==> src/rtl/keypad_scanner.sv <==
// 4x4 matrix keypad scanner: rotates active-low column strobes, debounces whole-scan
// results, and feeds accepted digit keys into an eight-digit shift display.
module keypad_scanner #(
  parameter int SCAN_DIV       = 100000,
  parameter int DEBOUNCE_SCANS = 4
) (
  input  logic        clk,
  input  logic        rst_n,
  input  logic [3:0]  row,
  output logic [3:0]  col,
  output logic [3:0]  key_code,
  output logic        key_valid,
  output logic        key_held,
  output logic [31:0] digits
);

  localparam int TW = (SCAN_DIV > 1) ? $clog2(SCAN_DIV) : 1;
  localparam int CW = $clog2(DEBOUNCE_SCANS + 1);
  localparam logic [TW-1:0] TMR_LAST = TW'(SCAN_DIV - 1);
  localparam logic [CW-1:0] CNT_MAX  = CW'(DEBOUNCE_SCANS);
  localparam logic [31:0]   BLANK    = 32'hAAAA_AAAA;

  typedef enum logic [1:0] {RES_NONE = 2'd0, RES_KEY = 2'd1, RES_MULTI = 2'd2} res_e;
  typedef enum logic [1:0] {S_IDLE = 2'd0, S_PRESSED = 2'd1, S_LOCKED = 2'd2} state_e;

  function automatic logic [3:0] key_map(input logic [3:0] rc);
    case (rc)
      4'h0: key_map = 4'h1;  4'h1: key_map = 4'h2;  4'h2: key_map = 4'h3;  4'h3: key_map = 4'hA;
      4'h4: key_map = 4'h4;  4'h5: key_map = 4'h5;  4'h6: key_map = 4'h6;  4'h7: key_map = 4'hB;
      4'h8: key_map = 4'h7;  4'h9: key_map = 4'h8;  4'hA: key_map = 4'h9;  4'hB: key_map = 4'hC;
      4'hC: key_map = 4'h0;  4'hD: key_map = 4'hF;  4'hE: key_map = 4'hE;  4'hF: key_map = 4'hD;
      default: key_map = 4'h0;
    endcase
  endfunction

  function automatic logic [2:0] low_count(input logic [3:0] r);
    low_count = {2'b00, ~r[0]} + {2'b00, ~r[1]} + {2'b00, ~r[2]} + {2'b00, ~r[3]};
  endfunction

  function automatic logic [1:0] first_low(input logic [3:0] r);
    if (!r[0])      first_low = 2'd0;
    else if (!r[1]) first_low = 2'd1;
    else if (!r[2]) first_low = 2'd2;
    else            first_low = 2'd3;
  endfunction

  function automatic logic [1:0] col_index(input logic [3:0] c);
    case (c)
      4'b1110: col_index = 2'd0;
      4'b1101: col_index = 2'd1;
      4'b1011: col_index = 2'd2;
      4'b0111: col_index = 2'd3;
      default: col_index = 2'd0;
    endcase
  endfunction

  logic [3:0]    row_m_q, row_s_q;
  logic [TW-1:0] tmr_q, tmr_d;
  logic [3:0]    col_q, col_d;
  logic [1:0]    acc_n_q, acc_n_d;
  logic [3:0]    acc_code_q, acc_code_d;
  res_e          res_q, res_d, res_new_s;
  logic [3:0]    rcode_q, rcode_d, code_new_s;
  logic [CW-1:0] cnt_q, cnt_d;
  logic          eval_q, eval_d;
  state_e        state_q, state_d;
  logic [3:0]    key_code_q, key_code_d;
  logic          key_valid_q, key_valid_d, key_held_q, key_held_d;
  logic [31:0]   digits_q, digits_d;
  logic [2:0]    hits_s, sum_s;
  logic [1:0]    col_idx_s;
  logic [3:0]    code_s;
  logic          stable_s;

  // Column timing, per-scan hit accumulation and debounce counting.
  always_comb begin
    tmr_d      = tmr_q;
    col_d      = col_q;
    acc_n_d    = acc_n_q;
    acc_code_d = acc_code_q;
    res_d      = res_q;
    rcode_d    = rcode_q;
    cnt_d      = cnt_q;
    eval_d     = 1'b0;
    res_new_s  = RES_NONE;
    code_new_s = 4'h0;
    col_idx_s  = col_index(col_q);
    hits_s     = low_count(row_s_q);
    sum_s      = {1'b0, acc_n_q} + hits_s;
    code_s     = (hits_s != 3'd0) ? key_map({first_low(row_s_q), col_idx_s}) : acc_code_q;
    if (tmr_q == TMR_LAST) begin
      tmr_d = '0;
      col_d = {col_q[2:0], col_q[3]};
      if (col_idx_s == 2'd3) begin
        acc_n_d    = 2'd0;
        acc_code_d = 4'h0;
        if (sum_s == 3'd0) begin
          res_new_s = RES_NONE;
        end else if (sum_s == 3'd1) begin
          res_new_s  = RES_KEY;
          code_new_s = code_s;
        end else begin
          res_new_s = RES_MULTI;
        end
        if ((res_new_s == res_q) && (code_new_s == rcode_q)) begin
          cnt_d = (cnt_q == CNT_MAX) ? cnt_q : cnt_q + CW'(1);
        end else begin
          cnt_d = CW'(1);
        end
        res_d   = res_new_s;
        rcode_d = code_new_s;
        eval_d  = 1'b1;
      end else begin
        acc_n_d    = (sum_s >= 3'd2) ? 2'd2 : sum_s[1:0];
        acc_code_d = code_s;
      end
    end else begin
      tmr_d = tmr_q + TW'(1);
    end
  end

  // Debounce FSM: accepts a press only from IDLE, locks out rolls and multi-key presses.
  always_comb begin
    state_d     = state_q;
    key_code_d  = key_code_q;
    key_valid_d = 1'b0;
    key_held_d  = key_held_q;
    digits_d    = digits_q;
    stable_s    = eval_q && (cnt_q == CNT_MAX);
    case (state_q)
      S_IDLE: begin
        if (stable_s && (res_q == RES_KEY)) begin
          state_d     = S_PRESSED;
          key_code_d  = rcode_q;
          key_valid_d = 1'b1;
          key_held_d  = 1'b1;
          if (rcode_q <= 4'd9)       digits_d = {digits_q[27:0], rcode_q};
          else if (rcode_q == 4'hC)  digits_d = BLANK;
          else                       digits_d = digits_q;
        end else begin
          state_d = S_IDLE;
        end
      end
      S_PRESSED: begin
        if (stable_s && (res_q == RES_NONE)) begin
          state_d    = S_IDLE;
          key_held_d = 1'b0;
        end else if (stable_s && ((res_q == RES_MULTI) ||
                                  ((res_q == RES_KEY) && (rcode_q != key_code_q)))) begin
          state_d    = S_LOCKED;
          key_held_d = 1'b0;
        end else begin
          state_d = S_PRESSED;
        end
      end
      S_LOCKED: begin
        if (stable_s && (res_q == RES_NONE)) state_d = S_IDLE;
        else                                 state_d = S_LOCKED;
      end
      default: begin
        state_d    = S_IDLE;
        key_held_d = 1'b0;
      end
    endcase
  end

  // State registers; reset discards all scan and debounce progress.
  always_ff @(posedge clk or negedge rst_n) begin
    if (!rst_n) begin
      row_m_q     <= 4'b1111;
      row_s_q     <= 4'b1111;
      tmr_q       <= '0;
      col_q       <= 4'b1110;
      acc_n_q     <= 2'd0;
      acc_code_q  <= 4'h0;
      res_q       <= RES_NONE;
      rcode_q     <= 4'h0;
      cnt_q       <= '0;
      eval_q      <= 1'b0;
      state_q     <= S_IDLE;
      key_code_q  <= 4'h0;
      key_valid_q <= 1'b0;
      key_held_q  <= 1'b0;
      digits_q    <= BLANK;
    end else begin
      row_m_q     <= row;
      row_s_q     <= row_m_q;
      tmr_q       <= tmr_d;
      col_q       <= col_d;
      acc_n_q     <= acc_n_d;
      acc_code_q  <= acc_code_d;
      res_q       <= res_d;
      rcode_q     <= rcode_d;
      cnt_q       <= cnt_d;
      eval_q      <= eval_d;
      state_q     <= state_d;
      key_code_q  <= key_code_d;
      key_valid_q <= key_valid_d;
      key_held_q  <= key_held_d;
      digits_q    <= digits_d;
    end
  end

  assign col       = col_q;
  assign key_code  = key_code_q;
  assign key_valid = key_valid_q;
  assign key_held  = key_held_q;
  assign digits    = digits_q;

endmodule

==> config.mk <==
export PLATFORM = asap7
export DESIGN_NAME = keypad_scanner
export DESIGN_NICKNAME = d
export VERILOG_FILES = /design/src/rtl/keypad_scanner.sv
export SDC_FILE = /design/constraint.sdc
export NUM_CORES = 1
export LEC_CHECK = 0
export BUFFER_PORTS_ARGS = -buffer_cell BUFx2_ASAP7_75t_R
export CORE_UTILIZATION = 55
export CORNER = TC
export DETAILED_ROUTE_END_ITERATION = 8
export PLACE_DENSITY = 0.75
export REMOVE_ABC_BUFFERS = 1
export SLEW_MARGIN = 20
export SYNTH_ARGS = -nofsm -noshare
export SYNTH_HDL_FRONTEND = slang
export SYNTH_SLANG_ARGS = --single-unit
==> constraint.sdc <==
# times in ps, capacitances in fF
create_clock -name clk -period 1070 [get_ports clk]
set_input_delay 214 -clock clk [delete_from_list [all_inputs] [get_ports clk]]
set_output_delay 214 -clock clk [all_outputs]
set_load 2 [all_outputs]
---- Yosys cells after proc, flatten, opt, wreduce, memory -nomap -nowiden ----
Memory sizes are Yosys's and may differ from the RTL's.
Index checks and enable logic that the tools add are counted.
storage, ports and cells
  register bits ........................... 85
  bits in read-only memories .............. 64
  output and inout port bits .............. 42
  memories kept ........................... 1
cells by class
  add/sub/neg operators ................... 6
  magnitude comparators ................... 2
  equality and inequality tests ........... 18
  muxes and demuxes ....................... 34
  bitwise gates (word level) .............. 5
  reduce and logical (&&, ||, !) cells .... 17
memory list
  name              words  width  read ports  clocked after memory_dff  wr ports  RTL line  source
  (name not given)  16     4      1           0                         0         27        case (rc)
operator list
  cell                   number
  $mux 32                2
  $mux 4                 6
  $mux 2                 11
  $add 17x1->17 const B  1
  $eq 17x17->1 const B   1
  $mux 17                1
  $eq 4x4->1 const B     3
  $pmux 2 s3             2
  $mux 1                 9
  $reduce_and 3->1       3
  $eq 2x2->1 const B     3
  $logic_and 1x1->1      6
  $mux 3                 2
  $not 1->1              5
  $eq 2x1->1 const B     2
  $eq 4x3->1 const B     1
  $eq 4x4->1             1
  $le 4x4->1 const B     1
  $logic_not 2->1        2
  $ne 2x2->1 const B     2
  $ne 4x4->1             1
  $reduce_and 2->1       2
  $add 2x1->3            1
  $add 2x3->3            1
  13 further kinds       13

---- Depth between registers and ports, before layout ----
Gate-level depths: netlist (run 1).
  depth in word-level cells ............... 14
  gate-level depth with buffers ........... 11

---- Worst setup path before layout (run 1) ----
Ideal clock, no wire load.
  path kind ............................... register to register
  from .................................... register row_s_q[1]
  to ...................................... register cnt_q[2]
  setup time .............................. 19.4 ps
  data arrival time ....................... 453.3 ps
  required time ........................... 1050.6 ps
  path slack .............................. 597.3 ps
  stages on the path, launching flop included .. 12
  path buffers ............................ 0
  clock period less this slack ............ 472.7 ps
  path through ............................ DFFASRHQNx1 -> INVx1 -> FAx1 -> NAND2x1 -> FAx1 -> OR2x2 -> OR2x2 -> OR3x1 -> XNOR2x2 -> AND4x1 -> OA211x2 -> AO21x1
between the ends
  longest elaborated chain between the ends .. 14
  elaborated cells between the ends (all ways) .. 26
  those cells by class .................... add/sub (4); eq/ne (4); mux (12); bitwise (1); reduce/logical (4); memory (1)
RTL lines
  element                                           RTL line  source
  from (decl)                                       57        logic [3:0] row_m_q, row_s_q;
  from (signal assigned)                            187       row_s_q <= row_m_q;
  $not 1->1                                         37        low_count = {2'b00, ~r[0]} + {2'b00, ~r[1]} + {2'b00, ~r[2]} + {2'b00, ~r[3]};
  $add 1x1->2                                       37
  $add 2x1->3                                       37
  $add 3x1->3                                       37
  $add 2x3->3 or $reduce_bool 3->1 (tied branches)  89, 90
  $eq 3x1->1 or $mux 4 (tied branches)              99, 90
  $mux 4 or $mux 2 (tied branches)                  99        end else if (sum_s == 3'd1) begin
  $mux 4 or $mux 2 (tied branches)                  97        if (sum_s == 3'd0) begin
  $mux 4 or $mux 2 (tied branches)                  94        if (col_idx_s == 2'd3) begin
  $mux 4 or $mux 2 (tied branches)                  91        if (tmr_q == TMR_LAST) begin
  $eq 4x4->1 or $eq 2x2->1 (tied branches)          105       if ((res_new_s == res_q) && (code_new_s == rcode_q)) begin
  $logic_and 1x1->1 *                               105
  $ne 2x2->1 (no line)                              n/a
  $reduce_and 3->1 (no line)                        n/a
  to (signal assigned)                              194       cnt_q <= cnt_d;
  to (decl)                                         64        logic [CW-1:0] cnt_q, cnt_d;
Every way passes the cells marked *; elsewhere a longest branch is shown, timed or not. The select of a mux whose other input is x is not followed.
A chain may end at the register's enable or synchronous reset.

---- Worst setup path after layout (run 1) ----
Same ends and word-level chain as after synthesis.

==> results.toml, run 1 <==
[outcome]
status = "finished, final reports clean"

[timing]
min_period_ps = 514.7
hold_slack_ps = 43.35
tightest_slew_ps = 188.9
max_clock_freq_mhz = 1943
finalClockSkew_ps = 7.383
finalMaxSlewViolations = 0
rsz0062_at_grt = "false"
setup_viol = 0
maxSlewHeadroom_pct = 40.96
tns_ps = 0
period_share_pct = 48.11
hold_violations = 0

[worst_setup_path]
crit_type = "reg -> reg"
startpoint_type = "flop"
end_kind = "flop"
reg2reg_depth = 11
critPathArrivalTime_ps = 562
cp.required_ps = 1117
cp_max_fo = 6

[global_route]
grt_first_pass_wirelength_mm = 1.629
gr-total-overflow = 0
grtUsageTotal_pct = 7.520
grt_pass1_vias = 3577
grt_max_degree = 55

[route]
vias = 3925
wl_per_cell_um = 1.581
antenna_left = 0
drt-pass1-iter-count = 3
vias_per_cell = 6.456
drtIter0Drc = 115
wl_um = 961
drc = 0

[cts]
cts.sinks = 85
cts_buffer_depth = 2
cts_setup_buffers = 0
clkLatencyLatePin_ps = 65
postCtsHoldBufs = 0
path_clk_slew_ps = 34
ctsHtreeMaxLevel = 3
cts_root_buf = "BUFx2"
tritoncts = "built"
cts_resized = 0
numCtsBuffers = 9

[place]
portBuffers = 47
dp.final_hpwl_um = 709.9
place_congestion = 0.5611

[hold_path]
worstHoldPathCells = 1
hold_path.class = "reg -> reg"

[power]
leakage_uw = 0.05240
ir_worst_vdd_v = 0.0007615
powerDensity_nw_per_um2 = 1638

[job]
max_cap_violations = 0

[cells_and_area]
drive_gt1_share_pct = 24.06
syn2layout_area_growth_pct = 15.24
nets = 536
antenna_cells = 0
multi_input_area_um2 = 24.47
n_fill_cell = 573
seq_area_um2 = 32.22

[yosys]
synth_cell_type_count = 34
synthCells = 407
netlist_area_um2 = 61.72
ys.warnings.count = 1
avgSynthCellArea_um2 = 0.1516
ys_ff_latch = 85
ys_seq_area_share_pct = 52.21

[die]
die_h_um = 12.59
ios = 48
start_util_pct = 57.13
dieArea_um2 = 158.6
std_cell_rows = 38
die_x_um = 12.59
core-area_um2 = 108.0
==> worst paths after layout <==
check / startpoint / end / slack, ps
setup / recovery: row_s_q[1] / cnt_q[2] / 555
min in group asynchronous: rst_n / tmr_q[1] / 159
setup reg to reg: row_s_q[1] / cnt_q[2] / 555
max in group asynchronous: rst_n / col[1] / 715
hold / removal: row_m_q[3] / row_s_q[3] / 43
hold reg to reg: row_m_q[3] / row_s_q[3] / 43
==> per-layer routing <==
layer  GRT usage [%]  vias up  wire (µm)
M1                 -     1504          -
M2             16.97     2190        365
M5             1.756        0         19
M6                 0        0          0
M4             2.416       29         80
M7                 0        -          0
M3             15.69      202        495
==> cells in the final DEF, fill, tap and decap left out, types with 10 or more instances in the layout <==
master,instances
AND2x2,10
AND3x1,28
AO21x1,13
AO32x1,16
AOI21x1,23
BUFx2,58
DFFASRHQNx1,85
INVx1,71
NAND2x1,18
NOR2x1,11
OA21x2,11
OR3x1,16
TIEHIx1,85
XNOR2x2,12
XOR2x2,11
==> through the flow <==
| stage | cells | cell area (µm²) | worst slack [ps] | power [µW] | util (%) |
|---|---|---|---|---|---|
| 2_1_floorplan | 467 | 63.63 | 595.9 | 64.96 | - |
| 4_1_cts | 608 | 71.12 | 556.3 | 117.3 | 65.83 |
| 5_1_grt | 608 | 71.12 | 537.5 | 120.7 | 65.83 |
| 3_3_place_gp | 591 | 69.37 | 576.5 | 67.79 | 64.21 |
| 3_5_place_dp | 593 | 69.66 | 561.2 | 67.99 | 64.48 |
| 6_report | 608 | 71.12 | 555.3 | 116.5 | 65.83 |
==> registers in the layout (all words and copies together), names as in the netlist <==
register / cells
digits: 32
tmr_q: 17
acc_code_q: 4
col: 4
key_code: 4
rcode_q: 4
row_m_q: 4
row_s_q: 4
cnt_q: 3
acc_n_q: 2
res_q: 2
state_q: 2
eval_q: 1
key_held: 1
key_valid: 1
==> area by class of cell <==
class	instances	area share, %
tie	85	5.228
sequential	85	45.31
multi-input combinational	224	34.40
tap	76	3.116
timing repair buffer	50	5.371
inverter	73	4.531
clock buffer	15	2.050
==> synth_stat cells (all sizes together) <==
library cell / n / area, µm²
OR3: 16 / 1.400
AO32: 16 / 1.866
AND4: 9 / 0.9185
AOI211: 2 / 0.3499
OAI21: 8 / 0.9331
AO31: 1 / 0.2333
OA21: 11 / 1.123
OR2: 8 / 0.6998
NOR3: 2 / 0.3208
AO21: 14 / 1.239
XOR2: 11 / 1.764
OR5: 3 / 0.3499
TIEHI: 1 / 0.04374
DFFASRHQN: 85 / 32.22
AOI22: 1 / 0.1458
FA: 2 / 0.4082
XNOR2: 12 / 1.925
AND5: 2 / 0.2333
NAND2: 18 / 1.575
AO22: 2 / 0.2624
OR4: 4 / 0.4082
AOI21: 23 / 2.683
OA211: 6 / 0.6998
AND2: 10 / 0.8748
NOR2: 11 / 0.9623
OA22: 1 / 0.1458
AO221: 2 / 0.2916
INV: 73 / 3.222
AOI221: 1 / 0.2041
BUF: 24 / 1.764
AND3: 28 / 2.449
==> power breakdown <==
part	leakage (µW)	switching (µW)	internal, µW
logic	0.0383	8.03	4.01
clock network	0.00167	28.4	22.0
registers	0.0124	0.376	53.6
total	0.0524	36.8	79.6
==> logic make-up after synthesis <==
logic type | Yosys count | synth area share (%)
flip-flops | 85 | 52.21
other | 1 | 0.07087
adder cells (fa/ha/maj) | 2 | 0.6615
buffers and inverters | 97 | 8.079
AND/OR/NAND/NOR | 111 | 16.51
AO/OA/AOI/OAI | 88 | 16.49
XOR/XNOR | 23 | 5.977
==> worst max-delay path, cell delays in order (launching register included) <==
cell,delay (ps)
DFFASRHQNx1,77
INVx1,28
FAx1,94
NAND2x1,39
FAx1,48
OR2x2,32
OR2x2,34
OR3x1,35
XNOR2x2,30
AND4x1,35
OA211x2,29
AO21x1,15
Note: power is estimated with default switching activity, not from simulation.
==> inputs of run 2 (changes only) <==
- CORE_UTILIZATION: 55 -> 54
- PLACE_DENSITY: 0.75 -> 0.76
- clock period: 1070 -> 435 ps (I/O delays scaled with it)
==> results.toml, run 2 (same netlist as run 1, synthesis figures left out) <==
[power]
clock_power_share_pct = 42.7
combinationalPowerShare_pct = 12.4
swShare_pct = 31.83
p_int_uw = 202.1
power_switching_uw = 94.38
seqPwrFrac_pct = 44.9
leakage_uw = 0.05511
powerDensity_nw_per_um2 = 4072
ir_worst_vdd_v = 0.001888

[route]
wl_m3_um = 546
drt-pass1-iter-count = 3
drt-m2-wl_um = 363
vias_per_cell = 6.430
wl_mm = 1.008
drtIter0Drc = 90
antenna_left = 0
vias = 4025
wl_per_cell_um = 1.610
drc = 0
m4WireLength_um = 78

[job]
max_cap_violations = 0

[cells_and_area]
finalCoreUtilization_pct = 65.00
multi_input_area_um2 = 24.54
largest_reg_flops = 32
nets = 553
n_fill_cell = 583
syn2layout_area_growth_pct = 17.98
drive_gt1_share_pct = 27.19
seq_area_um2 = 32.22
antenna_cells = 0
mostFrequentLayoutCells = "DFFASRHQNx1 (85), TIEHIx1 (85), INVx1 (68), BUFx2 (49), AND3x1 (28)"

[timing]
tightest_slew_ps = 199.6
max_clock_freq_mhz = 2328
finalClockSkew_ps = 3.680
maxSlewHeadroom_pct = 37.63
min_period_ps = 429.5
period_share_pct = 98.75
finalMaxSlewViolations = 0
setup_viol = 0
tns_ps = 0
hold_violations = 0
rsz0062_at_grt = "true"

[die]
dieArea_um2 = 161.0
core-area_um2 = 112.0
die_h_um = 12.69
std_cell_rows = 39
ios = 48
die_x_um = 12.69
start_util_pct = 55.10

[cts]
cts_root_buf = "BUFx4"
cts.sinks = 85
ctsHtreeMaxLevel = 3
clkLatencyLatePin_ps = 63
tritoncts = "built"
numCtsBuffers = 9
path_clk_slew_ps = 23
postCtsHoldBufs = 0
cts_buffer_depth = 2

[worst_setup_path]
cp.required_ps = 481
r2r-end = "cnt_q[2]"
path_cells = "INVx2 -> FAx1 -> BUFx3 -> BUFx3 -> XNOR2x2 -> XNOR2x2 -> OR2x2 -> OR3x1 -> XNOR2x2 -> AND4x1 -> OA211x2 -> AO21x1"
cp_num_buf_inv = 3
critPathArrivalTime_ps = 475
max_stage_delay_ps = 67
cpMaxStageDelayCell = "DFFASRHQNx1"
startpoint_type = "flop"
cp_max_fo = 3
path_common_cell = "XNOR2x2"
r2r_start = "row_s_q[1]"
r2r_slack_ps = 5
worst-path-stages = 12
reg2reg_depth = 12
crit_type = "reg -> reg"
end_kind = "flop"
path_delay_family = "XOR/XNOR gates"

[place]
dp.final_hpwl_um = 749.6
portBuffers = 47
place_congestion = 0.5511

[global_route]
grt_first_pass_wirelength_mm = 1.682
grt_max_degree = 54
gr-total-overflow = 0
grt_pass1_vias = 3790
grtUsageTotal_pct = 7.791

[hold_path]
min_to = "row_m_q[2]"
worstHoldPathCells = 1
min_from = "row[2]"
hold_path.class = "in -> reg"

[outcome]
status = "finished, final reports clean"
-- run 2: changes by cell type in the layout (fill, tap and decap cells not counted), moves of 3 or more --
cell and change:
BUFx3 +16, INVx2 +3, BUFx4 +9, INVx1 -3, BUFx2 -9
-- run 2: worst max-delay path by stage --
stage | startpoint | to | slack [ps]
after global routing | row_s_q[1] | cnt_q[2] | -6
after detailed placement | row_s_q[0] | cnt_q[2] | -9
after global placement | row_s_q[1] | cnt_q[2] | 5
after CTS | row_s_q[1] | cnt_q[2] | 3
after floorplan | row_s_q[1] | cnt_q[2] | -39
final | row_s_q[1] | cnt_q[2] | 5
-- run 2: routing by layer --
layer / share of wire (%) / track usage [%] / vias up
M7: 0 / 0 / -
M2: 36 / 16.28 / 2287
M3: 54 / 17.08 / 179
M4: 7.7 / 2.160 / 22
M5: 1.9 / 2.433 / 0
M6: 0 / 0 / 0
M1: - / - / 1537
-- run 2: layout make-up --
cell class                 count  share of cell area, %
sequential                    85                  44.25
tie                           85                  5.106
clock buffer                  13                  1.842
clock inverter                 1                 0.1201
tap                           78                  3.124
inverter                      73                  4.485
timing repair buffer          67                  7.369
multi-input combinational    224                  33.70
-- run 2: power groups by stage --
stage          clock [µW]  combinational (µW)  sequential [µW]
6_report              127                36.9              133
5_1_grt               135                39.0              133
4_1_cts               128                36.1              133
3_5_place_dp            0                35.4              137
3_3_place_gp            0                34.9              137
2_1_floorplan           0                22.1              138
-- run 2: worst register-to-register path, stage by stage (launching register included) --
cell and delay (ps):
DFFASRHQNx1 67, INVx2 17, FAx1 45, BUFx3 28, BUFx3 22, XNOR2x2 31
XNOR2x2 37, OR2x2 25, OR3x1 31, XNOR2x2 30, AND4x1 35, OA211x2 29
AO21x1 16
-- run 2: per-stage QoR --
| step | power (µW) | instance area (µm²) | worst slack, ps | cells | hold slack, ps |
|---|---|---|---|---|---|
| 5_1_grt | 307.0 | 72.81 | -6.309 | 626 | 17.74 |
| 3_3_place_gp | 172.2 | 71.18 | 4.543 | 611 | 46.88 |
| 3_5_place_dp | 172.6 | 71.18 | -9.036 | 611 | 47.72 |
| 4_1_cts | 297.1 | 72.70 | 3.411 | 626 | 20.90 |
| 2_1_floorplan | 159.7 | 63.63 | -39.15 | 467 | 46.63 |
| 6_report | 296.5 | 72.81 | 5.451 | 626 | 22.46 |
-- run 2: repair_timing --
item	4_1_cts	5_1_grt
resized for setup	0	5
pin swaps	1	7
setup endpoints to repair	3	3
setup buffers	1	0
